[src/rtl/iobus_hub.sv]
// Memory-mapped IO hub: registered output ports, synchronized input ports,
// MCU clock-enable divider and a sticky flag for writes to unmapped addresses.
module iobus_hub #(
    parameter int unsigned N_OUT     = 2,
    parameter int unsigned N_IN      = 2,
    parameter logic [31:0] ADDR_BASE = 32'h1100_0000,
    parameter int unsigned DIV       = 2
) (
    input  logic                  CLK,
    input  logic                  RST,
    input  logic [31:0]           IOBUS_ADDR,
    input  logic [31:0]           IOBUS_OUT,
    input  logic                  IOBUS_WR,
    output logic [31:0]           IOBUS_IN,
    input  logic [32*N_IN-1:0]    IN_PORTS,
    output logic [32*N_OUT-1:0]   OUT_PORTS,
    output logic                  CLK_EN,
    output logic                  BAD_ADDR
);

    localparam logic [7:0]  CNT_MAX   = 8'(DIV - 1);
    localparam logic [29:0] OUT_WORDS = 30'(N_OUT);
    localparam logic [29:0] CLR_WORD  = 30'(N_IN);

    logic [7:0]              div_cnt;
    logic [31:0]             offset;
    logic [29:0]             word;
    logic                    aligned;
    logic                    out_hit;
    logic                    clr_hit;
    logic                    wr_acc;
    logic [N_OUT-1:0][31:0]  out_q;
    logic [N_IN-1:0][31:0]   sync_a;
    logic [N_IN-1:0][31:0]   sync_b;
    logic                    bad_q;
    logic [31:0]             rd_data;

    // Divider: CLK_EN is the terminal count, so DIV=1 keeps it high permanently.
    always_ff @(posedge CLK) begin
        if (RST) begin
            div_cnt <= '0;
        end else if (div_cnt == CNT_MAX) begin
            div_cnt <= '0;
        end else begin
            div_cnt <= div_cnt + 8'd1;
        end
    end

    assign CLK_EN = (div_cnt == CNT_MAX);

    // Decode relative to the base; addresses below the base wrap to huge offsets.
    assign offset  = IOBUS_ADDR - ADDR_BASE;
    assign word    = offset[31:2];
    assign aligned = (offset[1:0] == 2'b00);
    assign out_hit = aligned && (word < OUT_WORDS);
    assign clr_hit = aligned && (word == CLR_WORD);
    assign wr_acc  = IOBUS_WR && CLK_EN;

    always_ff @(posedge CLK) begin
        if (RST) begin
            out_q <= '0;
        end else if (wr_acc && out_hit) begin
            for (int unsigned k = 0; k < N_OUT; k++) begin
                if (word == 30'(k)) begin
                    out_q[k] <= IOBUS_OUT;
                end
            end
        end
    end

    assign OUT_PORTS = out_q;

    always_ff @(posedge CLK) begin
        if (RST) begin
            bad_q <= 1'b0;
        end else if (wr_acc) begin
            if (clr_hit && IOBUS_OUT[0]) begin
                bad_q <= 1'b0;
            end else if (!out_hit && !clr_hit) begin
                bad_q <= 1'b1;
            end
        end
    end

    assign BAD_ADDR = bad_q;

    always_ff @(posedge CLK) begin
        if (RST) begin
            sync_a <= '0;
            sync_b <= '0;
        end else begin
            sync_a <= IN_PORTS;
            sync_b <= sync_a;
        end
    end

    always_comb begin
        rd_data = '0;
        for (int unsigned k = 0; k < N_IN; k++) begin
            if (aligned && (word == 30'(k))) begin
                rd_data = sync_b[k];
            end
        end
        if (clr_hit) begin
            rd_data = {31'b0, bad_q};
        end
    end

    assign IOBUS_IN = rd_data;

endmodule

[config.mk]
export PLATFORM = asap7
export DESIGN_NAME = iobus_hub
export DESIGN_NICKNAME = d
export VERILOG_FILES = /design/src/rtl/iobus_hub.sv
export SDC_FILE = /design/constraint.sdc
export NUM_CORES = 1
export LEC_CHECK = 0
export ABC_CLOCK_PERIOD_IN_PS = 280
export BUFFER_PORTS_ARGS = -buffer_cell BUFx2_ASAP7_75t_R
export CORE_MARGIN = 1.2
export CORE_UTILIZATION = 53
export CORNER = BC
export CTS_CLUSTER_DIAMETER = 15
export DETAILED_ROUTE_END_ITERATION = 16
export PLACE_DENSITY_LB_ADDON = 0.12
export SETUP_SLACK_MARGIN = 50.0
export SLEW_MARGIN = 10
export SYNTH_ARGS = -nofsm -noshare
export SYNTH_HDL_FRONTEND = slang
export SYNTH_SLANG_ARGS = --single-unit
[constraint.sdc]
# times in ps, capacitances in fF
create_clock -name CLK -period 280 [get_ports CLK]
set_input_delay 14 -clock CLK [delete_from_list [all_inputs] [get_ports CLK]]
set_output_delay 14 -clock CLK [all_outputs]
set_load 5 [all_outputs]
### Word-level counts from Yosys, hierarchy flattened

Index checks and enable logic that the tools add are counted.
Widths: inputs -> output; s select.

| storage, ports and cells | value |
|---|---|
| register bits | 201 |
| bits in latches | 0 |
| bits in writable memories | 0 |
| memory bits (read-only) | 0 |
| input bits | 131 |
| output and inout bits | 98 |
| memories | 0 |

| cells by class | value |
|---|---|
| $add $sub $neg | 2 |
| multipliers | 0 |
| divide/modulo/power cells | 0 |
| $lt $le $gt $ge | 1 |
| eq/ne operators | 3 |
| shift-type cells | 0 |
| muxes and demuxes | 5 |
| bitwise logic cells | 0 |
| reductions and logical operators | 17 |

Operators by type and width:

| kind | number |
|---|---|
| $mux 32 | 3 |
| $sub 32x29->32 const B | 1 |
| $eq 30x1->1 const B | 1 |
| $eq 30x2->1 const B | 1 |
| $logic_not 30->1 | 1 |
| $lt 30x2->1 const B | 1 |
| $add 8x1->8 const B | 1 |
| $eq 8x1->1 const B | 1 |
| $logic_and 1x1->1 | 8 |
| $reduce_and 2->1 | 3 |
| $logic_not 1->1 | 2 |
| $logic_not 2->1 | 1 |
| $mux 1 | 2 |
| $reduce_bool 2->1 | 1 |
| $reduce_or 2->1 | 1 |

### Depth between registers and ports, before layout

Gate-level depths: netlist of run 1.

| depth | value |
|---|---|
| word-level depth | 7 |
| depth in mapped cells | 6 |

### Least setup slack after synthesis of run 1

Ideal clock, no wire load.

| timing | value |
|---|---|
| path type | register -> register |
| from | register div_cnt[5] |
| to | register out_q (netlist bit OUT_PORTS[55]) |
| setup time | 15.1 ps |
| data arrival time | 196.9 ps |
| slack | 68.1 ps |
| stages on the path, launching flop included | 7 |
| path buffers | 1 |
| period minus slack after synthesis | 211.9 ps |
| path through | DFFHQNx1 -> AND4x1 -> AND5x2 -> AND5x2 -> BUFx6f -> AND2x2 -> OA21x2 |

| between the ends | value |
|---|---|
| longest elaborated chain between the ends | 4 |

Ends and longest elaborated chain:

| item | RTL line | text |
|---|---|---|
| from (decl) | 25 | `logic [7:0] div_cnt;` |
| from (signal assigned) | 45 | `div_cnt <= div_cnt + 8'd1;` |
| $eq 8x1->1 | 49 | `assign CLK_EN = (div_cnt == CNT_MAX);` |
| $logic_and 1x1->1 | 57 | `assign wr_acc = IOBUS_WR && CLK_EN;` |
| $logic_and 1x1->1 | 62 | `end else if (wr_acc && out_hit) begin` |
| $reduce_and 2->1 (no line) | n/a |  |
| to (signal assigned) | 61 | `out_q <= '0;` |
| to (signal, indexed assignment) | 65 | `out_q[k] <= IOBUS_OUT;` |
| to (decl) | 32 | `logic [N_OUT-1:0][31:0] out_q;` |

No other way between the ends.
A chain may end at the register's enable or synchronous reset.

### Final worst setup path of run 1

| timing | value |
|---|---|
| from | register div_cnt[4] |
| to | register out_q (netlist bit OUT_PORTS[41]) |

Same word-level chain as after synthesis.

==> impl_metrics.toml, run 1 <==
[synthesis]
yosysWarningCount = 1
synth_cells = 781
syn_nets = 912
synth.top_cell.area_share_pct = 54.1
synth.area.top_cells = "DFFHQNx1 (54%), AND2x2 (11%), NOR2x1 (11%)"
ys_types = 22
syn_area_um2 = 108
syn_area_per_cell_um2 = 0.139
yosys.area.top_type = "DFFHQNx1"
ys_seq_elements = 201
ys_seq_area_share_pct = 54.1

[drt]
drc = 0
drtIter0Drc = 201
first_pass_iters = 4
antenna_left = 0
wl_m2_um = 892
route.m4.wl_um = 240
detail_route.wl_per_cell_um = 1.76
wl_m3_um = 1390
dr_total_vias = 8621
wl_um = 2670
viasPerCell = 5.67

[timing]
finalCriticalPeriod_ps = 224
rsz0062_at_grt = "no"
hold_violations = 0
fin_tns_setup_ps = 0
slew_headroom_pct = 44.9
worst_slew_pin_slew_ps = 176
max_freq_mhz = 4470
fin_skew_ps = 5.67
setup_viol = 0
drv_slew = 0
period_share_pct = 79.9

[status]
status = "completed"

[power_and_ir_drop]
cellInternalPower_mw = 1.69
irDropWorstVdd_uv = 4440
p_sw_share_pct = 22.5
p_comb_share_pct = 11.6
p_per_area_nw_per_um2 = 13600
power_mw = 2.18
p_sw_uw = 491
p_seq_share_pct = 51.7
p_leak_nw = 104
clock_power_share_pct = 36.7

[placed_design]
hpwl_um = 1420
placed_cell_area_um2 = 125
placed_cells = 1081
place_congestion = 0.525
io_buffers = 228

[setup_path]
critPathMaxFanout = 18
slowest_stage = "DFFHQNx1"
ff2ff_path_depth = 7
cp-startpoint = "div_cnt[4]"
cp-start-kind = "flip-flop"
r2r-start = "div_cnt[4]"
worstPathRequired_ps = 342
r2r_slack_ps = 56
cpPeakStageDelay_ps = 46
cp-end-kind = "flip-flop"
crit_chain = "AND4x1 > AND5x2 > AND5x2 > BUFx6f > AND2x2 > BUFx2 > OA21x2"
crit_top_cell = "AND5x2"
critical_path_class = "reg -> reg"
cp_data_arrival_time_ps = 285

[global_route]
grtUsagem4_pct = 3.52
overflow = 0
m2_usage_pct = 19.7
top_usage_layer = "M3"
grtUsageTotal_pct = 9.63
grt_pass1_vias = 7514
grt_pass1_wl_um = 3590
grtUsagem3_pct = 20.1
grt_start_max_net_pins = 66

[floorplan]
rows = 52
die_h_um = 16.7
coreArea_um2 = 200
io_pins = 229
die_w_um = 16.7
die_area_um2 = 279
initial_core_util_pct = 54.1

[cts]
cts_max_level = 1
cts_made_buffers = 23
cts_sinks = 201
cts_tree = "built"
cts-root-buf = "BUFx4"
cts_max_path_buffers = 3
cts_resized = 0
clk_latency_ps = 71
cts.clk_slew.worst_paths_ps = 13

[layout]
seq_area_um2 = 58.6
final_cells = 1520
final_nets = 1534
fill_cells = 789
drive_gt1_share_pct = 64.8
design_area_um2 = 160
synthToLayoutAreaGrowth_pct = 47.7
multi_input_area_um2 = 41.3
final_common_cell = "BUFx2"
postLayoutCoreUtil_pct = 80.0
n_antenna_cell = 0
mostFrequentLayoutCells = "BUFx2 (634), DFFHQNx1 (201), NOR2x1 (133), AND2x2 (133), INVx1 (99)"

[worst_hold_path]
hold_class = "in -> reg"
hp-start = "IN_PORTS[0]"
hold_path_depth = 6

[flow_run]
maxCapViolCount = 0
-- power by group through the flow --
stage               clock network (mW)  registers (mW)  logic (mW)
finish                           0.800            1.13       0.254
global route                     0.836            1.13       0.264
CTS                              0.802            1.13       0.197
detailed placement                   0            1.16       0.129
global placement                     0            1.16       0.128
floorplan                            0            1.16      0.0791
-- state kept, by name (all words and copies together), names as in the netlist --
name / count
OUT_PORTS: 64
sync_a: 64
sync_b: 64
div_cnt: 8
BAD_ADDR: 1
-- metrics by stage --
step,hold WS [ps],setup slack [ps]
6_report,2.75,56.3
5_1_grt,-0.0790,52.7
4_1_cts,-28.1,49.9
3_5_place_dp,27.8,46.1
3_3_place_gp,27.7,48.5
2_1_floorplan,16.2,68.1
-- routing by layer --
layer | vias to the layer above | part of all wire [%]
M4 | 156 | 9.0
M7 | - | 0
M3 | 478 | 52
M5 | 0 | 5.5
M2 | 4354 | 33
M1 | 3633 | -
M6 | 0 | 0
-- cells by family after synthesis --
| logic type | synth area share (%) |
|---|---|
| flops | 54.1 |
| compound gates | 9.90 |
| simple gates | 27.9 |
| xor+xnor | 0.296 |
| buf+inv | 7.80 |
-- worst max-delay path: cells and delay by family, from the launching register on --
| family | cells | cell delay [ps] |
|---|---|---|
| buffers and inverters | 2 | 34 |
| flip-flops | 1 | 46 |
| AO/OA/AOI/OAI | 1 | 15 |
| AND/OR/NAND/NOR | 4 | 115 |
-- Yosys cell counts --
cell type,count
OR4x1,6
BUFx6f,12
DFFHQNx1,201
OR2x2,3
OR3x2,1
OA21x2,64
NOR2x1,133
OR5x1,1
XOR2x2,2
AND5x2,3
NAND2x1,37
AND4x1,3
NOR3x1,3
BUFx2,32
OR3x1,2
INVx1,100
AO32x1,1
AND4x2,1
OAI21x1,4
AND2x2,133
OA211x2,31
AND3x1,8
-- layout make-up --
type | count | area share, %
inverters | 100 | 2.74
multi-input cells | 436 | 25.8
clock inverters | 2 | 0.273
well taps | 104 | 1.89
flip-flops and latches | 201 | 36.6
clock buffers | 36 | 3.02
repair buffers | 641 | 29.6
-- path summary, 6_finish.rpt --
| path | endpoint |
|---|---|
| worst max-delay path | OUT_PORTS[41] |
| worst min-delay path | sync_a[0] |
| worst max register to register | OUT_PORTS[41] |
| worst min register to register | sync_b[59] |
-- timing repair --
action / CTS / global route
hold buffers: 225 / 170
setup endpoints to repair: 1 / 38
pin swaps: 0 / 2
hold endpoints to repair: 193 / 156
gates cloned: 0 / 0
setup buffers: 0 / 6
(Power assumes the default switching activity.)
==> inputs of run 2 (changes only) <==
ABC_AREA = 1   (was not set)
ABC_CLOCK_PERIOD_IN_PS = 190   (was 280)
CORE_UTILIZATION = 48   (was 53)
clock period = 190 ps   (was 280 ps; I/O delays follow)
==> run 2 against run 1 <==
- the run now ends with setup timing unresolved
- sequential cell count unchanged
- worst setup slack got worse by 63 ps
- first-iteration DRC count fell by 29%
- die area is 11% higher
- synthesized cell count down 0.77%
- largest cell class is now non-clock buffers
- largest power group unchanged
==> impl_metrics.toml, run 2 <==
[layout]
final_cells = 1666
mostFrequentLayoutCells = "BUFx2 (566), DFFHQNx1 (201), BUFx3 (155)"
final_common_cell = "BUFx2"
drive_gt1_share_pct = 62.8
n_antenna_cell = 0
final_nets = 1673
synthToLayoutAreaGrowth_pct = 65.2
fill_cells = 858
design_area_um2 = 183

[synthesis]
synth-compound-area-share_pct = 14.5
synth_comb_area_leader = "simple AND/OR/NAND/NOR gates"
synth_ff_type = "DFFHQNx1"
ys_seq_elements = 201
synth.most_common_cell = "DFFHQNx1"
ys_types = 22
synthSimpleGateAreaFrac_pct = 26.2
synthAdderAreaFrac_pct = 0
syn_area_um2 = 111
yosys.area.top_type = "DFFHQNx1"
synth_xor_area_share_pct = 0.145
synth.area.top_cells = "DFFHQNx1 (53%), NOR2x1 (10%), AND2x2 (8.1%)"
synth_cells = 775
ys_seq_area_share_pct = 52.9
syn_area_per_cell_um2 = 0.143
async_flop_share_pct = 0
synthTopCellsByCount = "DFFHQNx1 (201), NOR2x1 (130), AND2x2 (103)"
syn_nets = 906
yosysWarningCount = 1
synth.top_cell.area_share_pct = 52.9

[timing]
rsz0062_at_grt = "yes"
period_share_pct = 104
max_freq_mhz = 5080
finalWorstSetupSlack_ps = -6.83
drv_slew = 0
worst_slew_pin_slew_ps = 182
fin_skew_ps = 4.94
slew_headroom_pct = 43.1
finalCriticalPeriod_ps = 197
hold_violations = 0
setup_viol = 42

[global_route]
grt_pass1_wl_um = 3890
grtUsageTotal_pct = 9.63
grt_start_max_net_pins = 97
overflow = 0
grt_pass1_vias = 8355

[power_and_ir_drop]
p_leak_nw = 126
p_per_area_nw_per_um2 = 19000
irDropWorstVdd_uv = 12200

[drt]
antenna_left = 0
detail_route.wl_per_cell_um = 1.90
first_pass_iters = 5
dr_total_vias = 9604
drtIter0Drc = 143
wl_um = 3160
drc = 0
viasPerCell = 5.76

[cts]
cts-root-buf = "BUFx4"
cts_max_path_buffers = 3
cts.clk_slew.worst_paths_ps = 12
cts_sinks = 201
cts_tree = "built"
cts_max_level = 1
clk_latency_ps = 70
cts_made_buffers = 23

[floorplan]
die_w_um = 17.6
die_area_um2 = 309
rows = 55
io_pins = 229
coreArea_um2 = 225
initial_core_util_pct = 49.3
die_h_um = 17.6

[setup_path]
critical_path_class = "reg -> reg"
cp-start-kind = "flip-flop"
worstPathRequired_ps = 243
cp-end-kind = "flip-flop"
critPathMaxFanout = 26
cp_data_arrival_time_ps = 250

[placed_design]
io_buffers = 228
hpwl_um = 1630
place_congestion = 0.551
placed_cells = 1113
placed_cell_area_um2 = 133
dp_slack_ps = -0.100

[flow_run]
maxCapViolCount = 0

[status]
status = "finished with violations"
violations = "setup timing"

[worst_hold_path]
hold_class = "in -> reg"
run 2: changes by cell type after synthesis, sizes merged, moves of 30 or more:
cell   before  now
OA21       64    0
OA211      31    0
AOI21       0   34
OAI21       4   65
AND2      133  103
OAI22       0   31
run 2: what timing repair did:
item | 4_1_cts | 5_1_grt
gates cloned | 1 | 5
setup buffers | 35 | 21
pin swaps | 35 | 18
resized for setup | 226 | 31
hold endpoints to repair | 140 | 137
endpoints found under the setup margin | 170 | 170
hold buffers | 238 | 214
run 2: metrics by stage:
stage	power (mW)	util, %	hold WS (ps)	TNS (ps)
floorplan	1.84	-	11.7	-327
global placement	1.94	59.0	23.2	0
detailed placement	1.94	59.0	23.3	-0.100
CTS	3.36	73.0	-45.2	0
global route	3.55	81.5	-0.364	-456
finish	3.48	81.5	1.58	-136
run 2: cell type report:
class	count	area, um2	share of cell area, %
clock buffers	38	5.80	3.17
clock inverters	1	0.0729	0.0399
inverters	82	3.99	2.18
multi-input cells	451	46.5	25.4
flip-flops and latches	201	58.6	32.0
well taps	110	3.21	1.75
repair buffers	783	64.7	35.4
run 2: path summary, 6_finish.rpt:
check,to,cells after the start,start,slack (ps)
worst max-delay path,OUT_PORTS[6],7,div_cnt[3],-7
worst min-delay path,sync_a[60],6,IN_PORTS[60],2
worst max register to register,OUT_PORTS[6],7,div_cnt[3],-7
worst min register to register,sync_b[56],1,sync_a[56],30
run 2: cells by family after synthesis:
| kind of cell | after synthesis |
|---|---|
| AND/OR/NAND/NOR | 319 |
| buffers and inverters | 124 |
| XOR/XNOR | 1 |
| AO/OA/AOI/OAI | 130 |
| flip-flops | 201 |
run 2: critical path, cell delays in order (launching register included):
cell      delay [ps]
DFFHQNx1          40
NAND2x1           14
NOR2x1            14
AND3x1            24
NAND3x2           18
BUFx10            24
OAI21x1           15
AOI21x1           10
run 2: power breakdown:
part	total, mW	internal (mW)	switching (mW)
clock	1.33	0.765	0.568
combinational	0.479	0.293	0.186
sequential	1.66	1.64	0.0257
run 2: per-layer routing:
| metal | GRT usage (%) | vias up | routed length, um |
|---|---|---|---|
| M3 | 19.8 | 591 | 1680 |
| M1 | - | 3931 | - |
| M2 | 19.9 | 4929 | 1010 |
| M7 | 0 | - | 0 |
| M4 | 4.14 | 153 | 324 |
| M5 | 3.16 | 0 | 151 |
| M6 | 0 | 0 | 0 |
==> inputs of run 3 (changes only) <==
CORE_UTILIZATION = 50   (was 48)
CTS_BUF_LIST = BUFx2_ASAP7_75t_R   (was not set)
==> run 3 against run 2 <==
- the run still ends with setup timing unresolved
- utilization is 2.9 points higher
- count of clock-buffer cells in the layout is 10 higher
- global-route usage is 0.91 points higher
- die area is 3.5% lower
- clock power is 28% lower
- first-iteration DRC count is 14% lower
- critical path depth is 3 higher
- final area is 0.50% lower
- critical path type unchanged
- total power is 11% lower
- largest power group unchanged
- sequential share of layout area is 0.16 points higher
- largest cell class unchanged
- wire length is 3.2% higher
==> impl_metrics.toml, run 3 (synthesis gave the netlist of run 2 again) <==
[timing]
drv_slew = 0
whs_ps = 3.87
setup_viol = 30
rsz0062_at_grt = "yes"
fin_skew_ps = 6.95
finalWorstSetupSlack_ps = -3.77
hold_violations = 0
period_share_pct = 102
slew_headroom_pct = 63.4
finalCriticalPeriod_ps = 194
max_freq_mhz = 5160
worst_slew_pin_slew_ps = 117

[setup_path]
critical_path_cell_count = 10
cp-startpoint = "div_cnt[0]"
r2r_end = "OUT_PORTS[45]"
cp-start-kind = "flip-flop"
cp-end-kind = "flip-flop"
ff2ff_path_depth = 10
worst-path-buf-inv = 3
critical_path_class = "reg -> reg"
r2r-start = "div_cnt[0]"
critPathTopFamily = "simple AND/OR/NAND/NOR gates"
r2r_slack_ps = -4
endpoint = "OUT_PORTS[45]"
critPathMaxFanout = 9
cpPeakStageDelay_ps = 42
cp_data_arrival_time_ps = 246
crit_chain = "INVx1 > NAND2x1 > NOR2x1 > NAND2x1 > INVx2 > AND3x2 > NAND3x2 > BUFx6f > OAI21x1 > NOR2x1"
worstPathRequired_ps = 242
slowest_stage = "DFFHQNx1"

[drt]
detail_route.wl_per_cell_um = 1.92
antenna_left = 0
first_pass_iters = 5
drc = 0
wl_um = 3270
dr_total_vias = 9859
viasPerCell = 5.80
drtIter0Drc = 123

[cts]
cts_made_buffers = 35
cts-root-buf = "BUFx2"
cts_max_path_buffers = 3
cts.clk_slew.worst_paths_ps = 21
cts_tree = "built"
cts_sinks = 201
clk_latency_ps = 65
cts_max_level = 2

[floorplan]
coreArea_um2 = 216
rows = 54
initial_core_util_pct = 51.3
io_pins = 229
die_h_um = 17.3
die_area_um2 = 299
die_w_um = 17.3

[layout]
n_antenna_cell = 0
postLayoutCoreUtil_pct = 84.4
final_nets = 1700
mostFrequentLayoutCells = "BUFx2 (602), DFFHQNx1 (201), BUFx3 (181)"
final_cells = 1700
drive_gt1_share_pct = 63.6
final_common_cell = "BUFx2"
synthToLayoutAreaGrowth_pct = 64.4

[global_route]
grtUsageTotal_pct = 10.5
overflow = 0
grt_pass1_vias = 8662
grt_pass1_wl_um = 4130
grt_start_max_net_pins = 59

[status]
violations = "setup timing"
status = "finished with violations"

[power_and_ir_drop]
irDropWorstVdd_uv = 7140
p_leak_nw = 124
p_per_area_nw_per_um2 = 17000

[worst_hold_path]
hold_class = "in -> reg"

[placed_design]
hpwl_um = 1630
placed_cells = 1126
dp_slack_ps = 0.0113
io_buffers = 228
place_congestion = 0.546

[flow_run]
maxCapViolCount = 0
## run 3: final cells by class
type / count / area, um2
Inverter: 82 / 3.99
Timing Repair Buffer: 798 / 65.6
Clock inverter: 12 / 0.729
Multi-Input combinational cell: 451 / 46.4
Sequential cell: 201 / 58.6
Fill cell: 820 / 33.7
Tap cell: 108 / 3.15
Clock buffer: 48 / 3.50
## run 3: tightest hold or removal path: stages
cell and delay [ps]:
BUFx2 11, BUFx2 12, BUFx2 12, BUFx2 13, AND2x2 13, BUFx2 12
## run 3: report_power, final
| part | internal [mW] | switching, mW |
|---|---|---|
| Sequential | 1.63 | 0.0262 |
| Combinational | 0.292 | 0.188 |
| Clock | 0.350 | 0.612 |
| Total | 2.27 | 0.826 |
## run 3: worst min path at each step
stage                   from            end  slack (ps)  depth (start not counted)
2_1_floorplan    IN_PORTS[0]      sync_a[0]          12                          1
3_3_place_gp    IN_PORTS[21]     sync_a[21]          23                          2
3_5_place_dp    IN_PORTS[21]     sync_a[21]          23                          2
4_1_cts        IOBUS_OUT[15]  OUT_PORTS[47]         -41                          3
5_1_grt          IN_PORTS[2]      sync_a[2]          -2                          6
6_report         IN_PORTS[2]      sync_a[2]           4                          6
## run 3: layer usage
layer	global-route usage (%)	vias to the layer above	wire, um
M1	-	3993	-
M2	20.0	5094	996
M3	22.7	590	1760
M4	4.36	182	312
M5	4.24	0	200
M6	0	0	0
M7	0	-	0
## run 3: stage by stage
step	total power, mW	area [um2]	TNS (ps)
finish	3.09	182	-50.4
floorplan	1.84	112	-327
global placement	1.95	134	0
detailed placement	1.95	134	0
global route	3.16	182	-257
CTS	2.96	164	0
## run 3: timing repair
| item | in CTS | in global routing |
|---|---|---|
| cloned | 8 | 0 |
| gates resized for setup | 193 | 55 |
| hold buffers | 246 | 201 |
| pin swaps | 34 | 22 |
| setup endpoints to repair | 170 | 170 |
| setup buffers | 33 | 26 |
| endpoints found under the hold margin | 194 | 187 |
